<file path="src/rtl/mmio_uart_tx.sv">
// Memory-mapped 8N1 UART transmitter: a store to TX_ADDR queues a byte, and the serial FSM drains the FIFO onto txd.
// Optional even-parity bit is enabled by defining MMIO_UART_TX_PARITY_EN.
module mmio_uart_tx #(
    parameter int          CLKS_PER_BIT = 16,
    parameter int          FIFO_DEPTH   = 8,
    parameter logic [7:0]  TX_ADDR      = 8'hFF,
    parameter logic [7:0]  STAT_ADDR    = 8'hFE
) (
    input  logic       clk,
    input  logic       rst_n,
    input  logic [7:0] rw_addr,
    input  logic [7:0] w,
    input  logic       w_en,
    output logic [7:0] r,
    output logic       hit,
    output logic       txd,
    output logic       busy
);

    // state  | meaning
    // IDLE   | line idle high, waiting for a queued byte
    // START  | start bit (low)
    // DATA   | 8 data bits, LSB first
    // PARITY | even parity bit (parity build only)
    // STOP   | stop bit (high); chains straight into START if more data is queued

    localparam int             AW       = $clog2(FIFO_DEPTH);
    localparam int             CW       = (CLKS_PER_BIT > 2) ? $clog2(CLKS_PER_BIT) : 1;
    localparam logic [CW-1:0]  CNT_LOAD = CW'(CLKS_PER_BIT - 1);
    localparam logic [CW-1:0]  CNT_ONE  = CW'(1);
    localparam logic [AW:0]    PTR_ONE  = (AW + 1)'(1);

`ifdef MMIO_UART_TX_PARITY_EN
    localparam logic PAR_FLAG = 1'b1;
    typedef enum logic [2:0] {
        S_IDLE,
        S_START,
        S_DATA,
        S_PARITY,
        S_STOP
    } state_t;
`else
    localparam logic PAR_FLAG = 1'b0;
    typedef enum logic [1:0] {
        S_IDLE,
        S_START,
        S_DATA,
        S_STOP
    } state_t;
`endif

    state_t          state, state_nxt;
    logic [CW-1:0]   clk_cnt, clk_cnt_nxt;
    logic [2:0]      bit_idx, bit_idx_nxt;
    logic [7:0]      tx_data;
    logic            pop;

    logic [7:0]      mem [FIFO_DEPTH];
    logic [AW:0]     wr_ptr, rd_ptr;
    logic            full, empty, push;
    logic            overflow;
    logic            tc;
    logic [7:0]      status;

    assign empty = (wr_ptr == rd_ptr);
    assign full  = (wr_ptr[AW] != rd_ptr[AW]) && (wr_ptr[AW-1:0] == rd_ptr[AW-1:0]);
    assign push  = w_en && (rw_addr == TX_ADDR) && !full;
    assign tc    = (clk_cnt == '0);
    assign busy  = (state != S_IDLE) || !empty;

    assign hit    = (rw_addr == TX_ADDR) || (rw_addr == STAT_ADDR);
    assign status = {PAR_FLAG, 3'b000, overflow, busy, full, empty};

    always_comb begin
        r = 8'h00;
        if (rw_addr == STAT_ADDR) begin
            r = status;
        end
    end

    always_ff @(posedge clk) begin
        if (push) begin
            mem[wr_ptr[AW-1:0]] <= w;
        end
    end

    // full is the pre-edge value, so a store while full is dropped even if a pop frees a slot on this edge
    always_ff @(posedge clk or negedge rst_n) begin
        if (!rst_n) begin
            wr_ptr   <= '0;
            rd_ptr   <= '0;
            overflow <= 1'b0;
        end else begin
            if (push) begin
                wr_ptr <= wr_ptr + PTR_ONE;
            end
            if (pop) begin
                rd_ptr <= rd_ptr + PTR_ONE;
            end
            if (w_en && (rw_addr == STAT_ADDR)) begin
                overflow <= 1'b0;
            end else if (w_en && (rw_addr == TX_ADDR) && full) begin
                overflow <= 1'b1;
            end
        end
    end

    always_ff @(posedge clk or negedge rst_n) begin
        if (!rst_n) begin
            state   <= S_IDLE;
            clk_cnt <= '0;
            bit_idx <= '0;
            tx_data <= '0;
        end else begin
            state   <= state_nxt;
            clk_cnt <= clk_cnt_nxt;
            bit_idx <= bit_idx_nxt;
            if (pop) begin
                tx_data <= mem[rd_ptr[AW-1:0]];
            end
        end
    end

    always_comb begin
        state_nxt   = state;
        clk_cnt_nxt = clk_cnt;
        bit_idx_nxt = bit_idx;
        pop         = 1'b0;
        case (state)
            S_IDLE: begin
                if (!empty) begin
                    pop         = 1'b1;
                    state_nxt   = S_START;
                    clk_cnt_nxt = CNT_LOAD;
                end
            end
            S_START: begin
                if (tc) begin
                    state_nxt   = S_DATA;
                    clk_cnt_nxt = CNT_LOAD;
                    bit_idx_nxt = 3'd0;
                end else begin
                    clk_cnt_nxt = clk_cnt - CNT_ONE;
                end
            end
            S_DATA: begin
                if (tc) begin
                    clk_cnt_nxt = CNT_LOAD;
                    if (bit_idx == 3'd7) begin
`ifdef MMIO_UART_TX_PARITY_EN
                        state_nxt = S_PARITY;
`else
                        state_nxt = S_STOP;
`endif
                    end else begin
                        bit_idx_nxt = bit_idx + 3'd1;
                    end
                end else begin
                    clk_cnt_nxt = clk_cnt - CNT_ONE;
                end
            end
`ifdef MMIO_UART_TX_PARITY_EN
            S_PARITY: begin
                if (tc) begin
                    state_nxt   = S_STOP;
                    clk_cnt_nxt = CNT_LOAD;
                end else begin
                    clk_cnt_nxt = clk_cnt - CNT_ONE;
                end
            end
`endif
            S_STOP: begin
                if (tc) begin
                    if (!empty) begin
                        pop         = 1'b1;
                        state_nxt   = S_START;
                        clk_cnt_nxt = CNT_LOAD;
                    end else begin
                        state_nxt   = S_IDLE;
                    end
                end else begin
                    clk_cnt_nxt = clk_cnt - CNT_ONE;
                end
            end
            default: begin
                state_nxt = S_IDLE;
            end
        endcase
    end

    // txd decodes straight from the state register so an async reset returns the line high at once
    always_comb begin
        txd = 1'b1;
        case (state)
            S_START: txd = 1'b0;
            S_DATA:  txd = tx_data[bit_idx];
`ifdef MMIO_UART_TX_PARITY_EN
            S_PARITY: txd = ^tx_data;
`endif
            default: txd = 1'b1;
        endcase
    end

endmodule
</file>
<file path="config.mk">
export PLATFORM = asap7
export DESIGN_NAME = mmio_uart_tx
export DESIGN_NICKNAME = d
export VERILOG_FILES = /design/src/rtl/mmio_uart_tx.sv
export SDC_FILE = /design/constraint.sdc
export NUM_CORES = 1
export LEC_CHECK = 0
export BUFFER_PORTS_ARGS = -buffer_cell BUFx2_ASAP7_75t_R
export CORE_MARGIN = 1.5
export CORE_UTILIZATION = 46
export CORNER = BC
export CTS_CLUSTER_SIZE = 10
export DETAILED_ROUTE_END_ITERATION = 10
export PLACE_DENSITY = 0.64
export REMOVE_ABC_BUFFERS = 1
export SYNTH_ARGS = -nofsm -noshare
export SYNTH_HDL_FRONTEND = slang
export SYNTH_SLANG_ARGS = --single-unit
export TNS_END_PERCENT = 1
</file>
<file path="constraint.sdc">
# times in ps, capacitances in fF
create_clock -name clk -period 263 [get_ports clk]
set_input_delay 52.6 -clock clk [delete_from_list [all_inputs] [get_ports clk]]
set_output_delay 52.6 -clock clk [all_outputs]
set_load 5 [all_outputs]
</file>
==> summary.md, run 1 <==
| Metric | Value |
|---|---|
| Max cap viols | `0` |
| Critical Path Sink Type | `output port` |
| # setup viols final | `0` |
| Gpl congestion | `0.573` |
| Critical path fanouts, max | `3` |
| Seq/Total Area, Yosys | `around two fifths` |
| Worst slew pin tran | `102 ps` |
| Post-DP Area | `75.8 sq um` |
| Global Route Usage Sum | `roughly 7.4%` |
| Pre-antenna DRT Iters | `4` |
| Critical path required time | `between 200 and 250 ps` |
| Tcrit/Tclk final | `roughly 100%` |
| Setup ws final | `5.25 ps` |
| Die H | `15.6 microns` |
| Nets | `approximately 620` |
| Compound-Gate Fraction of Synth Area | `about a quarter` |
| Worst slew margin | `68.0%` |
| Die ar. | `roughly 240 sq um` |
| Grt total ovfl | `0` |
| Worst setup path end | `r[1]` |
| WS Path Type | `flop to output port` |
| Synth Register Bits | `90` |
| Worst r2r src | `wr_ptr[3]` |
| Hold buffer count at cts | `0` |
| Startpoint Class | `flop` |
| FF-to-FF path depth | `5` |
| Placeable core region | `around 160 sq um` |
| Slowest CP cell | `DFFASRHQNx1` |
| DR DRC count | `0` |
| Routed WL per cell | `2.10 microns` |
| PwrDens | `around 12000 mW/mm^2` |
| Post-Syn Instances | `roughly 570` |
| DPL Wire Length | `approximately 1100 microns` |
| Vias per cell | `~7.2` |
| Critical path buffer and inverter count | `1` |
| WL final | `about 1500 microns` |
| Fin cells | `about 700` |
| Final Hold Vio Count | `0` |
| Clock Path Buffers | `2` |
| Slew Limit Fails | `0` |
| XOR/XNOR Fraction of Synth Area | `3.52%` |
| Cell Chain, Critical Path | `XOR2x2 > AND4x1 > AND3x1 > BUFx2` |
| Max Freq | `3880 MHz` |
| RSZ-0062 raised after global routing | `yes` |
| Post-synth cell types | `35` |
| Dpl cells | `roughly 670` |
| Largest net degree at the start of global routing | `56` |
| Hold/Removal Path Class | `input port to async pin` |
| Crit-path max cell delay | `52 ps` |
| Warnings, synthesis | `1` |
| Clock Latency Late Sink | `roughly 50 ps` |
| FP Rows | `46` |
| Clock transition at the registers of the reported paths | `~22 ps` |
| Mapped Area | `73.3 sq um` |
| DR iter-0 viols | `between 150 and 200` |
| Via count | `approximately 5000` |
| Pleak | `between 50 and 60 nW` |
| Largest family of logic cells by synthesized area | `compound AO/OA/AOI/OAI gates` |
| Max VDD drop | `roughly 0.0045 V` |
| FF-to-FF setup slack | `slightly below 30 ps` |
| Global-route wire length before repair | `around 2300 microns` |
| I/O Buffers | `25` |
| CTS Buf Count | `9` |
| Pre-CTS WS | `around 25 ps` |
| Count of boundary I/O pins | `30` |
| CP Depth | `4` |
| Chip width | `15.6 microns` |
| Worst Skew | `around 3.6 ps` |
| Asr flop ratio synth | `28.9%` |
| CTS root buf | `BUFx4` |
| Mean Syn Cell Area | `0.129 sq um` |
| Area Overhead vs Synth | `8.29%` |
| CTS Sinks | `90` |
| Vias in the first global route | `approximately 4600` |
| Starting Density | `about 47%` |
| H-Tree Depth | `3` |
| Antenna cells | `0` |
| Delay-heaviest family, CP | `simple AND/OR/NAND/NOR gates` |
| Outcome | `completed` |
| R2R Path End | `mem[4][5]` |
| Share of cells above drive strength 1 | `between 30% and 40%` |
| CTS tree | `built` |
| Post-synth top flop | `DFFHQNx1` |
| Final min period | `about 260 ps` |
| Area share of fa/ha/maj cells after synthesis | `0%` |
| WP data arrival | `between 200 and 250 ps` |
| Finished Cell Area | `79.4 sq um` |
| Worst setup path start | `wr_ptr[3]` |
| Final ANT Viol Nets | `0` |
| Simple-Gate Fraction of Synth Area | `22.9%` |
-- layout by cell type, fill, tap and decap left out, drive strengths merged --
cell	netlist	layout
AND2	13	13
AND3	9	9
AND4	23	23
AND5	2	2
AO21	41	41
AO221	3	3
AO32	1	1
AOI21	5	5
BUF	55	64
DFFASRHQN	26	26
DFFHQN	64	64
INV	84	87
NAND2	47	47
NAND3	4	4
NOR2	6	6
NOR3	4	4
OA21	67	67
OA211	20	20
OA31	9	9
OAI21	9	9
OAI22	1	1
OR3	6	6
OR4	51	51
OR5	1	1
TIEHI	1	26
TIELO	1	4
XNOR2	10	10
XOR2	6	6
-- cell families (layout without fill, tap and decap cells) --
group,Yosys count,count (layout)
xor+xnor,16,16
simple gates,166,166
compound gates,156,156
flops,90,90
other cells,2,30
buf+inv,139,151
-- report_power, final --
| part | switching (mW) | total, mW | internal, mW |
|---|---|---|---|
| clock | 0.191 | 0.413 | 0.221 |
| combinational | 0.0357 | 0.0552 | 0.0194 |
| sequential | 0.00410 | 0.475 | 0.471 |
-- layout make-up --
type | instances | area (sq um)
flip-flops and latches | 90 | 28.5
clock buffers | 13 | 2.10
fillers | 813 | 76.9
multi-input cells | 338 | 36.4
tie cells | 30 | 1.31
well taps | 92 | 2.68
repair buffers | 51 | 4.40
inverters | 84 | 3.67
clock inverters | 3 | 0.277
-- synth_stat cells (2+ instances only) --
| cell type | instances | area, sq um |
|---|---|---|
| INVx1 | 84 | 3.67 |
| OA21x2 | 67 | 6.84 |
| DFFHQNx1 | 64 | 18.7 |
| OR4x1 | 51 | 5.21 |
| NAND2x1 | 46 | 4.02 |
| AO21x1 | 41 | 3.59 |
| BUFx2 | 40 | 2.92 |
| DFFASRHQNx1 | 26 | 9.86 |
| AND4x1 | 23 | 2.35 |
| OA211x2 | 20 | 2.33 |
| AND2x2 | 13 | 1.14 |
| XNOR2x2 | 10 | 1.60 |
| AND3x1 | 9 | 0.787 |
| OA31x2 | 9 | 1.97 |
| OAI21x1 | 9 | 1.05 |
| BUFx3 | 8 | 0.700 |
| BUFx6f | 6 | 0.875 |
| NOR2x1 | 6 | 0.525 |
| OR3x1 | 6 | 0.525 |
| AOI21x1 | 5 | 0.583 |
| XOR2x2 | 5 | 0.802 |
| NOR3x1 | 4 | 0.642 |
| AO221x1 | 3 | 0.437 |
| NAND3x1 | 2 | 0.321 |
| NAND3x2 | 2 | 0.583 |
-- flip-flops by register name (all words and copies together) (netlist names) --
signal    count
bit_idx       3
clk_cnt       4
mem          64
overflow      1
rd_ptr        4
state         2
tx_data       8
wr_ptr        4
-- worst register-to-register path, delay by kind of cell (launching register included) --
family | cells | stage delay [ps]
compound gates | 1 | 29
xor+xnor | 1 | 31
buf+inv | 1 | 26
flops | 1 | 51
simple gates | 2 | 96
-- timing repair --
action / CTS / global route
endpoints found under the hold margin: 0 / 0
endpoints found under the setup margin: 4 / 3
pin swaps: 1 / 1
setup buffers: 4 / 8
gates resized for setup: 0 / 3
-- how the worst min path moves through the flow --
| stage | startpoint | endpoint | slack (ps) | depth (start not counted) |
|---|---|---|---|---|
| 2_1_floorplan | mem[7][0] | mem[7][0] | 35 | 1 |
| 3_3_place_gp | mem[7][0] | mem[7][0] | 36 | 1 |
| 3_5_place_dp | mem[7][0] | mem[7][0] | 37 | 1 |
| 4_1_cts | rst_n | bit_idx[1] | 13 | 1 |
| 5_1_grt | rst_n | bit_idx[1] | 11 | 1 |
| 6_report | rst_n | bit_idx[1] | 12 | 1 |
-- per-stage QoR --
stage / power, mW / TNS (ps) / hold WS [ps] / utilization (%)
floorplan: 0.527 / -14008 / 35.2 / -
global placement: 0.547 / 0 / 36.1 / 48.5
detailed placement: 0.548 / 0 / 36.5 / 48.5
CTS: 0.946 / -1.03 / 13.3 / 50.3
global route: 0.964 / -4.00 / 11.1 / 50.8
finish: 0.943 / 0 / 12.0 / 50.8
-- layer usage --
| metal | track usage [%] | wire, microns |
|---|---|---|
| M7 | 0 | 0 |
| M6 | 0 | 0 |
| M5 | 2.29 | 46 |
| M4 | 1.60 | 101 |
| M3 | 14.9 | 736 |
| M2 | 17.0 | 589 |
(Power assumes the default switching activity.)
==> inputs of run 2 (changes only) <==
--- a/config.mk
+++ b/config.mk
@@ -6,12 +6,14 @@
 export NUM_CORES = 1
 export LEC_CHECK = 0
 export BUFFER_PORTS_ARGS = -buffer_cell BUFx2_ASAP7_75t_R
+export CELL_PAD_IN_SITES_DETAIL_PLACEMENT = 1
+export CELL_PAD_IN_SITES_GLOBAL_PLACEMENT = 1
 export CORE_MARGIN = 1.5
 export CORE_UTILIZATION = 46
 export CORNER = BC
 export CTS_CLUSTER_SIZE = 10
 export DETAILED_ROUTE_END_ITERATION = 10
-export PLACE_DENSITY = 0.64
+export PLACE_DENSITY = 0.76
 export REMOVE_ABC_BUFFERS = 1
 export SYNTH_ARGS = -nofsm -noshare
 export SYNTH_HDL_FRONTEND = slang
==> constraint.sdc (replaced) <==
# times in ps, capacitances in fF
create_clock -name clk -period 260 [get_ports clk]
set_input_delay 52 -clock clk [delete_from_list [all_inputs] [get_ports clk]]
set_output_delay 52 -clock clk [all_outputs]
set_load 5 [all_outputs]
==> summary.md, run 2 (synthesized netlist as in run 1, its figures left out) <==
| Metric | Value |
|---|---|
| Routed WL per cell | `2.23 microns (was 2.10 microns)` |
| Hold/Removal Path Class | `input port to async pin (unchanged)` |
| Area Overhead vs Synth | `8.43% (was 8.29%)` |
| Largest net degree at the start of global routing | `68 (was 56)` |
| Via count | `5147 (was 5043)` |
| Critical path required time | `208 ps (was 210 ps)` |
| Nets | `621 (was 623)` |
| Final min period | `255 ps` |
| DPL Wire Length | `1120 microns (was 1050 microns)` |
| Max Freq | `roughly 3900 MHz` |
| DR WL M4 | `86 microns (was 101 microns)` |
| Max VDD drop | `0.00391 V (was 0.00447 V)` |
| Placeable core region | `156 sq um (unchanged)` |
| Global Route Usage Sum | `7.82% (was 7.39%)` |
| DRT M2 WL | `628 microns (was 589 microns)` |
| Most common cell after layout, fill and taps aside | `INVx1 (unchanged)` |
| Fin cells | `699 (was 701)` |
| CTS root buf | `BUFx4 (unchanged)` |
| Worst slew margin | `61.0% (was 68.0%)` |
| Pleak | `54.0 nW (was 53.9 nW)` |
| Dpl cells | `673 (unchanged)` |
| Chip width | `15.6 microns (unchanged)` |
| Pre-antenna DRT Iters | `4 (unchanged)` |
| WS Path Type | `flop to output port (unchanged)` |
| CTS Sinks | `90 (unchanged)` |
| Final Hold Vio Count | `0 (unchanged)` |
| DR DRC count | `0 (unchanged)` |
| I/O Buffers | `25 (unchanged)` |
| H-Tree Depth | `3 (unchanged)` |
| Outcome | `completed (unchanged)` |
| WL final | `1560 microns (was 1470 microns)` |
| # setup viols final | `0 (unchanged)` |
| PwrDens | `11800 mW/mm^2 (was 11900 mW/mm^2)` |
| Starting Density | `46.9% (unchanged)` |
| WP data arrival | `203 ps (was 205 ps)` |
| Grt total ovfl | `0 (unchanged)` |
| Largest register FFs | `64 (unchanged)` |
| Startpoint Class | `flop (unchanged)` |
| Final ANT Viol Nets | `0 (unchanged)` |
| Hold slack final | `10.0 ps (was 12.0 ps)` |
| Critical path fanouts, max | `5 (was 3)` |
| Count of boundary I/O pins | `30 (unchanged)` |
| Slew Limit Fails | `0 (unchanged)` |
| Worst Skew | `3.75 ps (was 3.63 ps)` |
| Worst slew pin tran | `125 ps (was 102 ps)` |
| Critical Path Sink Type | `output port (unchanged)` |
| Vias per cell | `7.36 (was 7.19)` |
| Clock transition at the registers of the reported paths | `21 ps (was 22 ps)` |
| Vias in the first global route | `4799 (was 4566)` |
| Top sig layer | `M5 (unchanged)` |
| CTS tree | `built (unchanged)` |
| DR iter-0 viols | `167 (was 151)` |
| Commonest non-fill, non-tap cells in the layout | `84 x INVx1, 67 x OA21x2, 64 x DFFHQNx1 (unchanged)` |
| Clock Latency Late Sink | `49 ps (was 50 ps)` |
| Gpl congestion | `0.580 (was 0.573)` |
| Filler instances | `1075 (was 813)` |
| Tcrit/Tclk final | `98.2%` |
| Global-route wire length before repair | `2470 microns (was 2330 microns)` |
| Max cap viols | `0 (unchanged)` |
| RSZ-0062 raised after global routing | `yes (unchanged)` |
| Die H | `15.6 microns (unchanged)` |
| Share of cells above drive strength 1 | `32.1% (was 32.0%)` |
| CTS Buf Count | `9 (unchanged)` |
| FP Rows | `46 (unchanged)` |
| Die ar. | `244 sq um (unchanged)` |
| M3 WL post-DR | `800 microns (was 736 microns)` |
| Hold buffer count at cts | `0 (unchanged)` |
| Antenna cells | `0 (unchanged)` |
| Clock Path Buffers | `2 (unchanged)` |
==> run 2: power breakdown <==
group	internal, mW	total, mW	switching [mW]	leakage [nW]
logic	0.0200	0.0563	0.0362	38.7
registers	0.477	0.481	0.00414	13.4
clock network	0.220	0.402	0.182	1.97
total	0.717	0.940	0.223	54.0
==> run 2: per-layer routing <==
metal  GRT usage [%]  vias up
M1                 -     1976
M6                 0        0
M4              1.41       36
M5              1.99        0
M3              16.7      225
M2              17.6     2910
M7                 0        -
==> run 2: final timing paths <==
kind	from	end	slack (ps)	cells past startpoint
max	bit_idx[2]	txd	5	5
min	rst_n	bit_idx[1]	10	1
max reg2reg	rd_ptr[3]	mem[6][6]	21	6
min reg2reg	mem[7][0]	mem[7][0]	37	1
max in group asynchronous	rst_n	wr_ptr[2]	225	1
min in group clk	rw_addr[0]	overflow	31	3
==> run 2: layout make-up <==
cell class | instances | area (sq um) | share of cell area [%]
Tie cell | 30 | 1.31 | 1.65
Multi-Input combinational cell | 338 | 36.4 | 45.8
Sequential cell | 90 | 28.5 | 35.9
Clock buffer | 14 | 2.13 | 2.68
Tap cell | 92 | 2.68 | 3.38
Clock inverter | 2 | 0.146 | 0.183
Inverter | 84 | 3.67 | 4.62
Timing Repair Buffer | 49 | 4.58 | 5.76
==> run 2: critical path, stage by stage (launching register included) <==
cell         delay, ps
DFFASRHQNx1         56
AND2x2              23
OA211x2             24
AO21x1              18
OA31x2              19
BUFx6f              14
==> run 2: what timing repair did <==
action,CTS,global route
gates resized for setup,1,4
setup buffers,6,4
pin swaps,2,3
setup endpoints to repair,4,3
==> run 2: stage by stage <==
stage | instance area (sq um) | TNS, ps | total power, mW | utilization, % | setup WS [ps]
floorplan | 69.9 | -14276 | 0.533 | - | -201
global placement | 76.2 | 0 | 0.554 | 48.7 | 33.0
detailed placement | 76.2 | 0 | 0.555 | 48.7 | 27.1
CTS | 79.0 | 0 | 0.944 | 50.6 | 1.05
global route | 79.5 | -2.20 | 0.961 | 50.9 | -2.20
finish | 79.5 | 0 | 0.940 | 50.9 | 4.72
==> inputs of run 3 (changes only) <==
--- a/config.mk
+++ b/config.mk
@@ -5,6 +5,7 @@
 export SDC_FILE = /design/constraint.sdc
 export NUM_CORES = 1
 export LEC_CHECK = 0
+export ABC_CLOCK_PERIOD_IN_PS = 260
 export BUFFER_PORTS_ARGS = -buffer_cell BUFx2_ASAP7_75t_R
 export CELL_PAD_IN_SITES_DETAIL_PLACEMENT = 1
 export CELL_PAD_IN_SITES_GLOBAL_PLACEMENT = 1
@@ -14,7 +15,9 @@
 export CTS_CLUSTER_SIZE = 10
 export DETAILED_ROUTE_END_ITERATION = 10
 export PLACE_DENSITY = 0.76
+export RECOVER_POWER = 25
 export REMOVE_ABC_BUFFERS = 1
+export SLEW_MARGIN = 20
 export SYNTH_ARGS = -nofsm -noshare
 export SYNTH_HDL_FRONTEND = slang
 export SYNTH_SLANG_ARGS = --single-unit
==> summary.md, run 3 (synthesized netlist as in run 1, its figures left out) <==
| Metric | Value |
|---|---|
| Outcome | `completed (unchanged)` |
| CTS root buf | `BUFx4 (unchanged)` |
| Final ANT Viol Nets | `0 (unchanged)` |
| PwrDens | `11800 mW/mm^2 (about the same)` |
| Worst Skew | `3.43 ps (was 3.75 ps)` |
| Register area | `28.5 sq um (unchanged)` |
| CTS Buf Count | `9 (unchanged)` |
| Pre-antenna DRT Iters | `4 (unchanged)` |
| Critical path required time | `208 ps (about the same)` |
| Max cap viols | `0 (unchanged)` |
| Starting Density | `46.9% (unchanged)` |
| Placeable core region | `156 sq um (unchanged)` |
| CTS tree | `built (unchanged)` |
| Grt total ovfl | `0 (unchanged)` |
| Largest register FFs | `64 (unchanged)` |
| Reg power frac | `51.2% (about the same)` |
| DR iter-0 viols | `166 (was 167)` |
| Count of boundary I/O pins | `30 (unchanged)` |
| M3 Use GR | `16.7% (unchanged)` |
| Filler instances | `1076 (was 1075)` |
| Busiest grt layer | `M2 (unchanged)` |
| Worst setup path start | `bit_idx[2] (unchanged)` |
| Most common cell after layout, fill and taps aside | `INVx1 (unchanged)` |
| Chip width | `15.6 microns (unchanged)` |
| M3 WL post-DR | `799 microns (was 800 microns)` |
| CTS Sinks | `90 (unchanged)` |
| Clock Path Buffers | `2 (unchanged)` |
| R2R Path End | `mem[6][6] (unchanged)` |
| Pleak | `54.0 nW (about the same)` |
| FF-to-FF path depth | `6 (unchanged)` |
| DR DRC count | `0 (unchanged)` |
| DRT M2 WL | `628 microns (unchanged)` |
| Worst slew margin | `61.0% (about the same)` |
| Slew Limit Fails | `0 (unchanged)` |
| Worst slew pin tran | `125 ps (about the same)` |
| Antenna cells | `0 (unchanged)` |
| Die H | `15.6 microns (unchanged)` |
| Commonest non-fill, non-tap cells in the layout | `84 x INVx1, 67 x OA21x2, 64 x DFFHQNx1 (unchanged)` |
| WP data arrival | `204 ps (was 203 ps)` |
| M2 GRT Util | `17.6% (unchanged)` |
| DR WL M4 | `86 microns (unchanged)` |
| Via count | `5136 (was 5147)` |
| Die ar. | `244 sq um (unchanged)` |
| Net Switching | `0.223 mW (about the same)` |
| Switching portion of total power | `23.7% (about the same)` |
| H-Tree Depth | `3 (unchanged)` |
| Final Hold Vio Count | `0 (unchanged)` |
| Gpl congestion | `0.580 (unchanged)` |
| Final min period | `256 ps (was 255 ps)` |
| WL final | `1560 microns (about the same)` |
| FP Rows | `46 (unchanged)` |
| RSZ-0062 raised after global routing | `yes (unchanged)` |
| Clock Latency Late Sink | `49 ps (about the same)` |
| Startpoint Class | `flop (unchanged)` |
| Comb power frac | `6.0% (about the same)` |
| Power share of the clock group | `42.8% (about the same)` |
| DPL Wire Length | `1120 microns (unchanged)` |
| Critical path fanouts, max | `5 (unchanged)` |
| Hold/Removal Path Class | `input port to async pin (unchanged)` |
| Nets | `621 (unchanged)` |
| Vias per cell | `7.35 (was 7.36)` |
| WS Path Type | `flop to output port (unchanged)` |
| Routed WL per cell | `2.22 microns (was 2.23 microns)` |
| Largest net degree at the start of global routing | `68 (unchanged)` |
| Tcrit/Tclk final | `98.3% (was 98.2%)` |
| Area Overhead vs Synth | `8.41% (was 8.43%)` |
| FF-to-FF setup slack | `21 ps (about the same)` |
| Max Freq | `3910 MHz (was 3920 MHz)` |
| Fin util | `50.8% (was 50.9%)` |
| I/O Buffers | `25 (unchanged)` |
| Pwr Total | `0.940 mW (about the same)` |
| Area of the multi-input gates | `36.4 sq um (unchanged)` |
| Global Route Usage Sum | `7.82% (unchanged)` |
| Critical Path Sink Type | `output port (unchanged)` |
| Vias in the first global route | `4799 (unchanged)` |
| Int Power | `0.717 mW (about the same)` |
| Share of cells above drive strength 1 | `32.1% (unchanged)` |
| Global-route wire length before repair | `2470 microns (unchanged)` |
| Clock transition at the registers of the reported paths | `21 ps (about the same)` |
| # setup viols final | `0 (unchanged)` |
| GR Util M4 | `1.41% (unchanged)` |
| Max VDD drop | `0.00391 V (about the same)` |
| Worst r2r src | `rd_ptr[3] (unchanged)` |
| Hold buffer count at cts | `0 (unchanged)` |
==> run 3: cell count changes in the layout (fill, tap and decap cells not counted) <==
| cell | change |
|---|---|
| BUFx3 | -1 |
| BUFx2 | +1 |
==> run 3: how the worst max path moves through the flow <==
stage / to / slack [ps] / cells past startpoint
2_1_floorplan: r[1] / -201 / 3
3_3_place_gp: mem[5][7] / 33 / 5
3_5_place_dp: mem[6][1] / 27 / 5
4_1_cts: txd / 1 / 5
5_1_grt: txd / -2 / 5
6_report: txd / 4 / 5
==> run 3: critical path, stage by stage (launching register included) <==
cell	delay (ps)
DFFASRHQNx1	56
AND2x2	23
OA211x2	24
AO21x1	18
OA31x2	19
BUFx6f	14
==> run 3: through the flow <==
stage / TNS, ps / area (sq um) / setup WS, ps / std cells / hold slack, ps
after floorplan: -14276 / 69.9 / -201 / 542 / 35.1
after global placement: 0 / 76.2 / 33.0 / 673 / 36.3
after detailed placement: 0 / 76.2 / 27.1 / 673 / 36.6
after CTS: 0 / 79.0 / 1.05 / 695 / 12.2
after global routing: -2.20 / 79.5 / -2.20 / 699 / 9.88
final: 0 / 79.5 / 4.40 / 699 / 10.1
==> run 3: area by class of cell <==
| cell class | instances | area share [%] |
|---|---|---|
| timing repair buffer | 49 | 5.74 |
| multi-input combinational | 338 | 45.9 |
| clock inverter | 2 | 0.183 |
| clock buffer | 14 | 2.68 |
| tie | 30 | 1.65 |
| sequential | 90 | 35.9 |
| inverter | 84 | 4.62 |
| tap | 92 | 3.38 |
==> run 3: layer usage <==
metal | up-vias | part of all wire, %
M7 | - | 0
M6 | 0 | 0
M5 | 0 | 2.6
M4 | 36 | 5.5
M3 | 225 | 51
M2 | 2899 | 40
M1 | 1976 | -
==> run 3: power groups by stage <==
| stage | registers [mW] | clock network [mW] | logic (mW) |
|---|---|---|---|
| floorplan | 0.501 | 0 | 0.0317 |
| global placement | 0.500 | 0 | 0.0539 |
| detailed placement | 0.500 | 0 | 0.0544 |
| CTS | 0.481 | 0.406 | 0.0563 |
| global route | 0.481 | 0.420 | 0.0593 |
| finish | 0.481 | 0.402 | 0.0562 |
==> run 3: what timing repair did <==
| action | CTS | global route |
|---|---|---|
| gates resized for setup | 1 | 4 |
| setup buffers | 6 | 4 |
| endpoints found under the setup margin | 4 | 3 |
| endpoints found under the hold margin | 0 | 0 |
| pin swaps | 2 | 3 |
